===== config.mk =====
export PLATFORM = asap7
export DESIGN_NAME = axi_frame_reader_flat
export DESIGN_NICKNAME = d
export VERILOG_FILES = /design/src/rtl/axi_frame_reader_if.sv /design/src/rtl/axi_frame_reader.sv /design/src/flat_wrapper.sv
export SDC_FILE = /design/constraint.sdc
export NUM_CORES = 1
export LEC_CHECK = 0
export BUFFER_PORTS_ARGS = -buffer_cell BUFx2_ASAP7_75t_R
export CORE_MARGIN = 1
export CORE_UTILIZATION = 40
export CORNER = BC
export CTS_CLUSTER_SIZE = 30
export DETAILED_ROUTE_END_ITERATION = 10
export PLACE_DENSITY = 0.64
export SKIP_CTS_REPAIR_TIMING = 1
export SLEW_MARGIN = 0
export SYNTH_ARGS = -nofsm -noshare
export SYNTH_HDL_FRONTEND = slang
export SYNTH_SLANG_ARGS = --single-unit

===== constraint.sdc =====
# times in ps, capacitances in fF
create_clock -name clk -period 290 [get_ports clk]
set_clock_uncertainty 20 [all_clocks]
set_input_delay 29 -clock clk [delete_from_list [all_inputs] [get_ports clk]]
set_output_delay 29 -clock clk [all_outputs]
set_load 5 [all_outputs]

===== src/rtl/axi_frame_reader_if.sv =====
// -----------------------------------------------------------------------------
// axi_frame_reader_if
// Read-only AXI4 bus (AR + R channels) between the frame reader and PS DDR.
//   master modport : drives AR channel and rready, receives R channel.
//   slave  modport : the opposite view (memory side / testbench model).
// Signal names keep the m_axi_* spelling of the original flat port list.
// -----------------------------------------------------------------------------
interface axi_frame_reader_if;
   logic [31:0] m_axi_araddr;
   logic [7:0]  m_axi_arlen;
   logic [2:0]  m_axi_arsize;
   logic [1:0]  m_axi_arburst;
   logic        m_axi_arvalid;
   logic        m_axi_arready;
   logic [63:0] m_axi_rdata;
   logic [1:0]  m_axi_rresp;
   logic        m_axi_rlast;
   logic        m_axi_rvalid;
   logic        m_axi_rready;

   modport master (
      output m_axi_araddr, m_axi_arlen, m_axi_arsize, m_axi_arburst,
             m_axi_arvalid, m_axi_rready,
      input  m_axi_arready, m_axi_rdata, m_axi_rresp, m_axi_rlast,
             m_axi_rvalid
   );

   modport slave (
      input  m_axi_araddr, m_axi_arlen, m_axi_arsize, m_axi_arburst,
             m_axi_arvalid, m_axi_rready,
      output m_axi_arready, m_axi_rdata, m_axi_rresp, m_axi_rlast,
             m_axi_rvalid
   );
endinterface


===== src/rtl/axi_frame_reader.sv =====
// -----------------------------------------------------------------------------
// axi_frame_reader
// AXI4 read master: on each frame_start fetches one RGB565 frame from DDR with
// fixed-length INCR bursts (one outstanding) and writes it, one pixel per
// cycle, into the async pixel FIFO. Runs entirely in the AXI clock domain.
//
// Ports
//   clk, rst        AXI clock; asynchronous active-high reset
//   frame_start     one-cycle start pulse (ignored while busy)
//   m_axi           AXI4 AR/R channels (axi_frame_reader_if.master)
//   fifo_din        RGB565 pixel to the FIFO
//   fifo_wr_en      FIFO write strobe
//   fifo_prog_full  FIFO has fewer than one burst of free entries
//   busy            frame fetch in progress
//   frame_done      one-cycle pulse after the last pixel of a frame
//   err             sticky error (bad rresp / misplaced or missing rlast)
//   cur_buf         buffer being fetched (only with FRAME_PINGPONG_EN)
//
// Build option
//   FRAME_PINGPONG_EN : alternate between two frame buffers; buffer 1 sits
//                       H_PIXELS*V_LINES*2 bytes above FRAME_BASE.
// -----------------------------------------------------------------------------
module axi_frame_reader #(
   parameter logic [31:0] FRAME_BASE = 32'h1000_0000,
   parameter int unsigned H_PIXELS   = 320,
   parameter int unsigned V_LINES    = 240,
   parameter int unsigned BURST_LEN  = 16
) (
   input  logic                      clk,
   input  logic                      rst,
   input  logic                      frame_start,
   axi_frame_reader_if.master        m_axi,
   output logic [15:0]               fifo_din,
   output logic                      fifo_wr_en,
   input  logic                      fifo_prog_full,
   output logic                      busy,
   output logic                      frame_done,
   output logic                      err
`ifdef FRAME_PINGPONG_EN
   ,
   output logic                      cur_buf
`endif
);

   localparam int unsigned TOTAL_BURSTS = (H_PIXELS * V_LINES) / (4 * BURST_LEN);
   localparam int unsigned BURST_BYTES  = BURST_LEN * 8;
   localparam int unsigned BIDX_W       = (TOTAL_BURSTS > 1) ? $clog2(TOTAL_BURSTS) : 1;
   localparam int unsigned BEAT_W       = $clog2(BURST_LEN + 1);

   localparam logic [BIDX_W-1:0] LAST_BIDX = BIDX_W'(TOTAL_BURSTS - 1);
   localparam logic [BEAT_W-1:0] ALL_BEATS = BEAT_W'(BURST_LEN);
   localparam logic [BEAT_W-1:0] LAST_BEAT = BEAT_W'(BURST_LEN - 1);
`ifdef FRAME_PINGPONG_EN
   localparam logic [31:0]       BUF_BYTES = 32'(H_PIXELS * V_LINES * 2);
`endif

   typedef enum logic [2:0] {
      S_IDLE,
      S_CHECK,
      S_ADDR,
      S_DATA,
      S_DONE
   } state_t;

   state_t              r_state;
   state_t              w_state_nxt;
   logic [BIDX_W-1:0]   r_burst_idx;
   logic [BEAT_W-1:0]   r_beat_cnt;
   logic [63:0]         r_hold;
   logic                r_hold_vld;
   logic [1:0]          r_pix_idx;
   logic                r_err;

   logic                w_arvalid;
   logic [31:0]         w_araddr;
   logic                w_rready;
   logic                w_ar_hs;
   logic                w_r_hs;
   logic                w_pix_last;
   logic                w_burst_end;
   logic                w_beat_err;
   logic [31:0]         w_base;

`ifdef FRAME_PINGPONG_EN
   logic                r_buf_sel;
   assign w_base  = r_buf_sel ? (FRAME_BASE + BUF_BYTES) : FRAME_BASE;
   assign cur_buf = r_buf_sel;
`else
   assign w_base  = FRAME_BASE;
`endif

   assign w_ar_hs     = w_arvalid & m_axi.m_axi_arready;
   assign w_r_hs      = m_axi.m_axi_rvalid & w_rready;
   assign w_pix_last  = r_hold_vld & (r_pix_idx == 2'd3);
   // Burst is complete once all beats are in and the final pixel of the last
   // beat is being written this cycle. Counting beats (rather than trusting
   // rlast) keeps the FSM moving even when the slave gets rlast wrong.
   assign w_burst_end = (r_state == S_DATA) & (r_beat_cnt == ALL_BEATS) & w_pix_last;

   assign w_beat_err  = (m_axi.m_axi_rresp != 2'b00)
                      | ( m_axi.m_axi_rlast & (r_beat_cnt != LAST_BEAT))
                      | (!m_axi.m_axi_rlast & (r_beat_cnt == LAST_BEAT));

   // ---------------------------------------------------------------- next state
   always_comb begin
      w_state_nxt = r_state;
      w_arvalid   = 1'b0;
      w_araddr    = '0;
      w_rready    = 1'b0;
      unique case (r_state)
         S_IDLE: begin
            if (frame_start) w_state_nxt = S_CHECK;
         end
         S_CHECK: begin
            if (!fifo_prog_full) w_state_nxt = S_ADDR;
         end
         S_ADDR: begin
            w_arvalid = 1'b1;
            w_araddr  = w_base + (32'(r_burst_idx) * BURST_BYTES);
            if (m_axi.m_axi_arready) w_state_nxt = S_DATA;
         end
         S_DATA: begin
            // Take a new beat when the holder is empty or is emptying now;
            // this gives back-to-back pixels at one beat per four cycles.
            w_rready = (r_beat_cnt != ALL_BEATS) & (!r_hold_vld | w_pix_last);
            if (w_burst_end)
               w_state_nxt = (r_burst_idx == LAST_BIDX) ? S_DONE : S_CHECK;
         end
         S_DONE: begin
            w_state_nxt = S_IDLE;
         end
         default: begin
            w_state_nxt = S_IDLE;
         end
      endcase
   end

   // ---------------------------------------------------------------- registers
   always_ff @(posedge clk or posedge rst) begin
      if (rst) begin
         r_state     <= S_IDLE;
         r_burst_idx <= '0;
         r_beat_cnt  <= '0;
         r_hold      <= '0;
         r_hold_vld  <= 1'b0;
         r_pix_idx   <= '0;
         r_err       <= 1'b0;
`ifdef FRAME_PINGPONG_EN
         r_buf_sel   <= 1'b0;
`endif
      end else begin
         r_state <= w_state_nxt;

         if ((r_state == S_IDLE) && frame_start)
            r_burst_idx <= '0;
         else if (w_burst_end && (r_burst_idx != LAST_BIDX))
            r_burst_idx <= r_burst_idx + BIDX_W'(1);

         if (w_ar_hs)
            r_beat_cnt <= '0;
         else if (w_r_hs)
            r_beat_cnt <= r_beat_cnt + BEAT_W'(1);

         if (w_r_hs) begin
            r_hold     <= m_axi.m_axi_rdata;
            r_hold_vld <= 1'b1;
            r_pix_idx  <= '0;
         end else if (r_hold_vld) begin
            r_pix_idx <= r_pix_idx + 2'd1;
            if (w_pix_last) r_hold_vld <= 1'b0;
         end

         if (w_r_hs && w_beat_err) r_err <= 1'b1;

`ifdef FRAME_PINGPONG_EN
         if (r_state == S_DONE) r_buf_sel <= ~r_buf_sel;
`endif
      end
   end

   // ---------------------------------------------------------------- outputs
   assign m_axi.m_axi_arvalid = w_arvalid;
   assign m_axi.m_axi_araddr  = w_araddr;
   assign m_axi.m_axi_arlen   = 8'(BURST_LEN - 1);
   assign m_axi.m_axi_arsize  = 3'b011;
   assign m_axi.m_axi_arburst = 2'b01;
   assign m_axi.m_axi_rready  = w_rready;

   assign fifo_wr_en = r_hold_vld;
   assign fifo_din   = r_hold_vld ? r_hold[{r_pix_idx, 4'b0000} +: 16] : '0;
   assign busy       = (r_state != S_IDLE);
   assign frame_done = (r_state == S_DONE);
   assign err        = r_err;

endmodule


===== src/flat_wrapper.sv =====
// flat-port wrapper written by rule: the top's interface ports become plain ports
module axi_frame_reader_flat 
#(
   parameter logic [31:0] FRAME_BASE = 32'h1000_0000,
   parameter int unsigned H_PIXELS   = 320,
   parameter int unsigned V_LINES    = 240,
   parameter int unsigned BURST_LEN  = 16
)
  (clk, rst, frame_start, fifo_din, fifo_wr_en, fifo_prog_full, busy, frame_done, err, m_axi_m_axi_araddr, m_axi_m_axi_arlen, m_axi_m_axi_arsize, m_axi_m_axi_arburst, m_axi_m_axi_arvalid, m_axi_m_axi_rready, m_axi_m_axi_arready, m_axi_m_axi_rdata, m_axi_m_axi_rresp, m_axi_m_axi_rlast, m_axi_m_axi_rvalid);
  axi_frame_reader_if m_axi_i ();
  input  logic clk;
  input  logic rst;
  input  logic frame_start;
  output logic [15:0] fifo_din;
  output logic fifo_wr_en;
  input  logic fifo_prog_full;
  output logic busy;
  output logic frame_done;
  output logic err;
  output wire logic [$bits(m_axi_i.m_axi_araddr)-1:0] m_axi_m_axi_araddr;
  output wire logic [$bits(m_axi_i.m_axi_arlen)-1:0] m_axi_m_axi_arlen;
  output wire logic [$bits(m_axi_i.m_axi_arsize)-1:0] m_axi_m_axi_arsize;
  output wire logic [$bits(m_axi_i.m_axi_arburst)-1:0] m_axi_m_axi_arburst;
  output wire logic [$bits(m_axi_i.m_axi_arvalid)-1:0] m_axi_m_axi_arvalid;
  output wire logic [$bits(m_axi_i.m_axi_rready)-1:0] m_axi_m_axi_rready;
  input wire logic [$bits(m_axi_i.m_axi_arready)-1:0] m_axi_m_axi_arready;
  input wire logic [$bits(m_axi_i.m_axi_rdata)-1:0] m_axi_m_axi_rdata;
  input wire logic [$bits(m_axi_i.m_axi_rresp)-1:0] m_axi_m_axi_rresp;
  input wire logic [$bits(m_axi_i.m_axi_rlast)-1:0] m_axi_m_axi_rlast;
  input wire logic [$bits(m_axi_i.m_axi_rvalid)-1:0] m_axi_m_axi_rvalid;
  assign m_axi_m_axi_araddr = m_axi_i.m_axi_araddr;
  assign m_axi_m_axi_arlen = m_axi_i.m_axi_arlen;
  assign m_axi_m_axi_arsize = m_axi_i.m_axi_arsize;
  assign m_axi_m_axi_arburst = m_axi_i.m_axi_arburst;
  assign m_axi_m_axi_arvalid = m_axi_i.m_axi_arvalid;
  assign m_axi_m_axi_rready = m_axi_i.m_axi_rready;
  assign m_axi_i.m_axi_arready = m_axi_m_axi_arready;
  assign m_axi_i.m_axi_rdata = m_axi_m_axi_rdata;
  assign m_axi_i.m_axi_rresp = m_axi_m_axi_rresp;
  assign m_axi_i.m_axi_rlast = m_axi_m_axi_rlast;
  assign m_axi_i.m_axi_rvalid = m_axi_m_axi_rvalid;
  axi_frame_reader #(.FRAME_BASE(FRAME_BASE), .H_PIXELS(H_PIXELS), .V_LINES(V_LINES), .BURST_LEN(BURST_LEN)) u_core (.clk(clk), .rst(rst), .frame_start(frame_start), .m_axi(m_axi_i), .fifo_din(fifo_din), .fifo_wr_en(fifo_wr_en), .fifo_prog_full(fifo_prog_full), .busy(busy), .frame_done(frame_done), .err(err));
endmodule

==> summary.md, run 1 <==
| Metric | Value |
|---|---|
| Status | complete, but fails checks |
| Violated checks | hold timing |
| GRT Util Overall | 0.0790 |
| Critical Path End Type | flip-flop |
| Crit path to | u_core.r_hold[37]$_DFFE_PP0P_ |
| Inserted Clock Buffers | 9 |
| Share of layout cells above drive strength 1 | 0.511 |
| Commonest non-fill, non-tap cell in the layout | BUFx2 |
| Avg Cell Area, Syn | 0.138 um2 |
| Fmax | 3550 MHz |
| Vias in the first global route | 4818 |
| First-pass GRT wire length | 2430 um |
| Core Area | 177 um2 |
| Crit Reg-Reg Startpoint | u_core.r_state[2]$_DFFE_PP0P_ |
| Crit Path Class | flip-flop to flip-flop |
| Util after Layout | 0.551 |
| Total Wirelength | 1660 um |
| Max Cap Viol | 0 |
| R2R depth | 7 |
| Via density | 6.12 |
| Skew-Pair Late Insertion Delay | 49 ps |
| Routability cong. | 0.564 |
| Area Overhead vs Synth | 35.1% |
| Maximum vdd ir drop | 8.11 mV |
| Post-synthesis instance total | 524 |
| Root Buffer | BUFx4 |
| R2r setup slk | 8 ps |
| Vert. Die Dim | 15.4 um |
| Clk buf depth | 2 |
| M4 usage | 0.0249 |
| Die W | 15.4 um |
| Antenna cell count | 0 |
| Number of H-tree levels | 3 |
| Max-Slew Margin vs Limit | 0.701 |
| GRT overflow | 0 |
| DRT Pass-1 Iters | 4 |
| CP required | 306 ps |
| Rows | 49 |
| CTS sink count | 87 |
| I/O Buffers | 106 |
| M3 GRT Util | 0.148 |
| Cell Area, Synth | 72.3 um2 |
| Total negative setup slack | 0 ps |
| Routed len/inst | 1.71 um |
| Worst Hold Class | primary input to flip-flop |
| GR peak layer | M2 |
| Final Critical Period | 282 ps |
| PwrDens | 26700 nW/um2 |
| Yosys reg bits | 87 |
| Starting DRT DRC Count | 162 |
| Max FO, Critical Path | 59 |
| Die area | 239 um2 |
| Yosys synthesis warning count | 1 |
| Final hold violations | 26 |
| Netlist cell types | 31 |
| Reg clk slew, reported paths | 22 ps |
| GR Util M2 | 0.182 |
| Hold_ws | -27.8 ps |
| Tot Pwr | 2610 uW |
| Pleak | 0.0491 uW |
| Reg2reg end | u_core.r_hold[37]$_DFFE_PP0P_ |
| Critical path startpoint category | flip-flop |
| TritonCTS clock tree | done |
| Commonest cells after routing, fill and taps aside | BUFx2, NAND2x1, TIEHIx1, DFFASRHQNx1, OA21x2 |
| Tcrit/Tclk final | 0.972 |
| Worst Tran Pin Value | 95.8 ps |
| # setup viols final | 0 |
| Max-slew violations | 0 |
| Antenna viol nets, final | 0 |
| Critical Path Source | u_core.r_state[2]$_DFFE_PP0P_ |
| Detailed Place HPWL | 1170 um |
| I/O pins | 140 |
| Sequential area share after synthesis | 0.456 |
| CP arrival | 298 ps |
| Starting density of the core | 0.408 |
| DRC violations left | 0 |
| Largest net degree at the start of global routing | 60 |
| Nets | 940 |
| DR vias | 5936 |
[critical path, cell delays in order, from the launching register on]
cell         delay [ps]
DFFASRHQNx1          55
INVx1                19
OR3x1                33
OR4x2                40
BUFx6f               31
NAND2x1              19
OA21x2               18
BUFx2                13
[sequential cells by signal (all words and copies together) (netlist names)]
name / cells
u_core.r_state: 3
u_core.r_burst_idx: 11
u_core.fifo_wr_en: 1
u_core.r_beat_cnt: 5
u_core.err: 1
u_core.r_pix_idx: 2
u_core.r_hold: 64
[per-stage QoR]
step	setup WS [ps]	cells	area, um2
after CTS	-5.27	808	85.9
after floorplan	51.8	642	77.5
after global routing	-0.933	970	97.7
after global placement	38.6	792	84.1
final	8.17	970	97.7
after detailed placement	34.7	792	84.1
[power breakdown]
part / total [uW] / switching [uW] / internal (uW)
registers: 856 / 161 / 696
logic: 1490 / 690 / 799
clock network: 264 / 172 / 92.7
[cell type report]
class                           instances  area, um2
Timing Repair Buffer                  281       20.8
Tap cell                               98       2.86
Clock buffer                           10      0.991
Fill cell                             947       79.5
Clock inverter                          6      0.744
Inverter                               49       2.17
Sequential cell                        87       33.0
Tie cell                              120       5.25
Multi-Input combinational cell        319       31.9
[worst min path at each step]
stage                                      from                                 to  slack [ps]  cells past startpoint
after floorplan              m_axi_m_axi_rvalid        u_core.fifo_wr_en$_DFF_PP0_          12                      1
after global placement                      rst  u_core.r_burst_idx[3]$_DFFE_PP0P_          21                      2
after detailed placement                    rst  u_core.r_burst_idx[3]$_DFFE_PP0P_          21                      2
after CTS                                   rst  u_core.r_burst_idx[3]$_DFFE_PP0P_         -33                      2
after global routing      m_axi_m_axi_rdata[13]      u_core.r_hold[13]$_DFFE_PP0P_         -30                      2
final                     m_axi_m_axi_rdata[29]      u_core.r_hold[29]$_DFFE_PP0P_         -28                      2
[per-layer routing]
layer	up-vias	wire, um
M3	372	795
M2	3211	630
M7	-	0
M5	0	87
M6	0	0
M1	2261	-
M4	92	145
[synthesized netlist by cell type]
| cell | count | share of area |
|---|---|---|
| OA21x2 | 86 | 0.12 |
| AO211x2 | 1 | 0.0032 |
| AOI21x1 | 3 | 0.0048 |
| NOR3x1 | 1 | 0.0022 |
| NAND2x1 | 106 | 0.13 |
| OAI21x1 | 10 | 0.016 |
| AO32x1 | 1 | 0.0016 |
| NOR2x1 | 15 | 0.018 |
| AND3x1 | 11 | 0.013 |
| AOI211x1 | 2 | 0.0048 |
| OR3x1 | 11 | 0.013 |
| NOR2x2 | 1 | 0.0020 |
| TIELOx1 | 1 | 0.00060 |
| OR4x2 | 2 | 0.0032 |
| OA211x2 | 40 | 0.065 |
| AND5x2 | 1 | 0.0040 |
| TIEHIx1 | 1 | 0.00060 |
| AND4x1 | 1 | 0.0014 |
| INVx1 | 49 | 0.030 |
| BUFx6f | 1 | 0.0020 |
| BUFx2 | 56 | 0.056 |
| DFFASRHQNx1 | 87 | 0.46 |
| AO21x1 | 8 | 0.0097 |
| OR4x1 | 2 | 0.0028 |
| BUFx4f | 5 | 0.0081 |
| AND5x1 | 2 | 0.0032 |
| XNOR2x2 | 1 | 0.0022 |
| BUFx3 | 5 | 0.0060 |
| AND2x2 | 7 | 0.0085 |
| OR2x2 | 4 | 0.0048 |
| XOR2x2 | 3 | 0.0067 |
[cell families (layout without fill, tap and decap cells)]
family | after synthesis | in the layout | share of synthesized area
simple gates | 164 | 164 | 0.205
compound gates | 151 | 151 | 0.226
buf+inv | 116 | 346 | 0.102
flops | 87 | 87 | 0.456
xor+xnor | 4 | 4 | 0.00887
other cells | 2 | 120 | 0.00121
Power figures use the tool's default switching activity.
==> inputs of run 2 (changes only) <==
Settings changed: MAX_ROUTING_LAYER set to M5.
==> run 2 against run 1 <==
The flow still finishes with violations (hold timing); maximum frequency shrank 2.4%; worst hold slack gained 1.3 ps; sequential cell count is the same; routed wire length shrank 1.7%; via count shrank 1.6%; non-clock buffer count grew 2; core utilization grew 0.40 points; first-iteration DRC count shrank 19%; largest cell class unchanged; sequential power is essentially flat; global-route usage grew 2.5 points.
==> summary.md, run 2 (synthesis gave the netlist of run 1 again) <==
| Metric | Value |
|---|---|
| Core Area | 177 um2 |
| Crit Path Class | flip-flop to flip-flop |
| Detailed Place HPWL | 1160 um |
| Cell chain of the critical path | INVx1 > OR3x1 > OR4x2 > BUFx24 > NAND2x1 > OA21x2 > BUFx2 |
| Largest net degree at the start of global routing | 68 |
| Critical Path Max Stage Delay | 54 ps |
| CP required | 306 ps |
| Most flops, register | u_core.r_hold |
| GRT Util Overall | 0.104 |
| Antenna viol nets, final | 0 |
| Dpl cell area | 84.4 um2 |
| PwrDens | 26800 nW/um2 |
| Die W | 15.4 um |
| First-pass GRT wire length | 2470 um |
| Max Cap Viol | 0 |
| Routed len/inst | 1.68 um |
| Final Critical Period | 289 ps |
| Max-Slew Margin vs Limit | 0.501 |
| DR vias | 5841 |
| CTS sink count | 87 |
| Die area | 239 um2 |
| Commonest cells after routing, fill and taps aside | BUFx2, NAND2x1, TIEHIx1, DFFASRHQNx1, OA21x2 |
| DRT Pass-1 Iters | 3 |
| TritonCTS clock tree | done |
| Pleak | 0.0502 uW |
| Share of layout cells above drive strength 1 | 0.512 |
| Crit-path slowest cell | DFFASRHQNx1 |
| Fmax | 3460 MHz |
| I/O pins | 140 |
| Number of flip-flops in the largest register | 64 |
| RSZ-0062 raised after global routing | no |
| Status | complete, but fails checks |
| Reg clk slew, reported paths | 20 ps |
| Final hold violations | 57 |
| Violated checks | hold timing |
| Commonest non-fill, non-tap cell in the layout | BUFx2 |
| Max FO, Critical Path | 67 |
| Worst Tran Pin Value | 160 ps |
| M4 WL | 128 um |
| Critical Path End Type | flip-flop |
| Largest registers | u_core.r_hold x64, u_core.r_burst_idx x11, u_core.r_beat_cnt x5 |
| Top cell family by delay on the critical path | simple AND/OR/NAND/NOR gates |
| DRC violations left | 0 |
| Maximum vdd ir drop | 6.60 mV |
| Vias in the first global route | 4892 |
| Tcrit/Tclk final | 0.995 |
| Max-slew violations | 0 |
| CP arrival | 305 ps |
| Worst Hold Class | primary input to flip-flop |
| Nets | 942 |
| Starting DRT DRC Count | 132 |
| Routability cong. | 0.595 |
| Wl on M2 | 631 um |
| Design area | 98.4 um2 |
| Via density | 6.02 |
| Area Overhead vs Synth | 36.1% |
| Rows | 49 |
| # setup viols final | 0 |
| Starting density of the core | 0.408 |
| Total negative setup slack | 0 ps |
| Total Wirelength | 1630 um |
| Critical path startpoint category | flip-flop |
| WP buf/inv | 3 |
| Antenna cell count | 0 |
| I/O Buffers | 106 |
| Inserted Clock Buffers | 9 |
| M3 routed WL | 788 um |
| Root Buffer | BUFx4 |
| Vert. Die Dim | 15.4 um |
| Clk buf depth | 2 |
| Crit Reg-Reg Startpoint | u_core.r_state[2]$_DFFE_PP0P_ |
| Hold_ws | -26.5 ps |
| Hold Path Origin | m_axi_m_axi_rdata[21] |
| GRT overflow | 0 |
| Skew-Pair Late Insertion Delay | 48 ps |
| Critical Path Source | u_core.r_state[2]$_DFFE_PP0P_ |
| Number of H-tree levels | 3 |
## run 2: per-stage QoR
stage               worst slack (ps)   util  total power [uW]  cells  hold slack [ps]
floorplan                       51.8      -              1990    642             11.9
global placement                34.3  0.477              2150    792             25.5
detailed placement              29.0  0.477              2160    792             25.5
CTS                            -6.01  0.488              2460    807            -29.7
global route                    1.21  0.555              2730    971            -28.9
finish                          1.36  0.555              2640    971            -26.5
## run 2: routing by layer
layer,vias up,part of all wire,global-route usage
M1,2264,-,-
M2,3153,0.39,0.188
M3,331,0.48,0.148
M4,93,0.079,0.0220
M5,0,0.050,0.0352
M6,0,0,-
M7,-,0,-
## run 2: area by class of cell
type | count | area (um2)
Inverter | 49 | 2.17
Multi-Input combinational cell | 319 | 31.9
Clock buffer | 12 | 1.50
Tie cell | 120 | 5.25
Timing Repair Buffer | 283 | 21.3
Clock inverter | 3 | 0.496
Sequential cell | 87 | 33.0
Tap cell | 98 | 2.86
Fill cell | 944 | 78.8
## run 2: path summary, 6_finish.rpt
kind	slack [ps]	cells after the start	to
worst max-delay path	1	7	u_core.r_hold[31]$_DFFE_PP0P_
worst max register to register	1	7	u_core.r_hold[31]$_DFFE_PP0P_
min in group asynchronous	-17	2	u_core.r_hold[58]$_DFFE_PP0P_
worst min-delay path	-26	2	u_core.r_hold[21]$_DFFE_PP0P_
max in group asynchronous	176	3	u_core.r_hold[53]$_DFFE_PP0P_
worst min register to register	28	2	u_core.err$_DFFE_PP0P_
## run 2: report_power, final
| part | switching, uW | leakage, uW | internal, uW | total, uW |
|---|---|---|---|---|
| clock network | 161 | 0.00144 | 136 | 297 |
| registers | 161 | 0.0104 | 696 | 857 |
| logic | 689 | 0.0384 | 798 | 1490 |
| total | 1010 | 0.0502 | 1630 | 2640 |
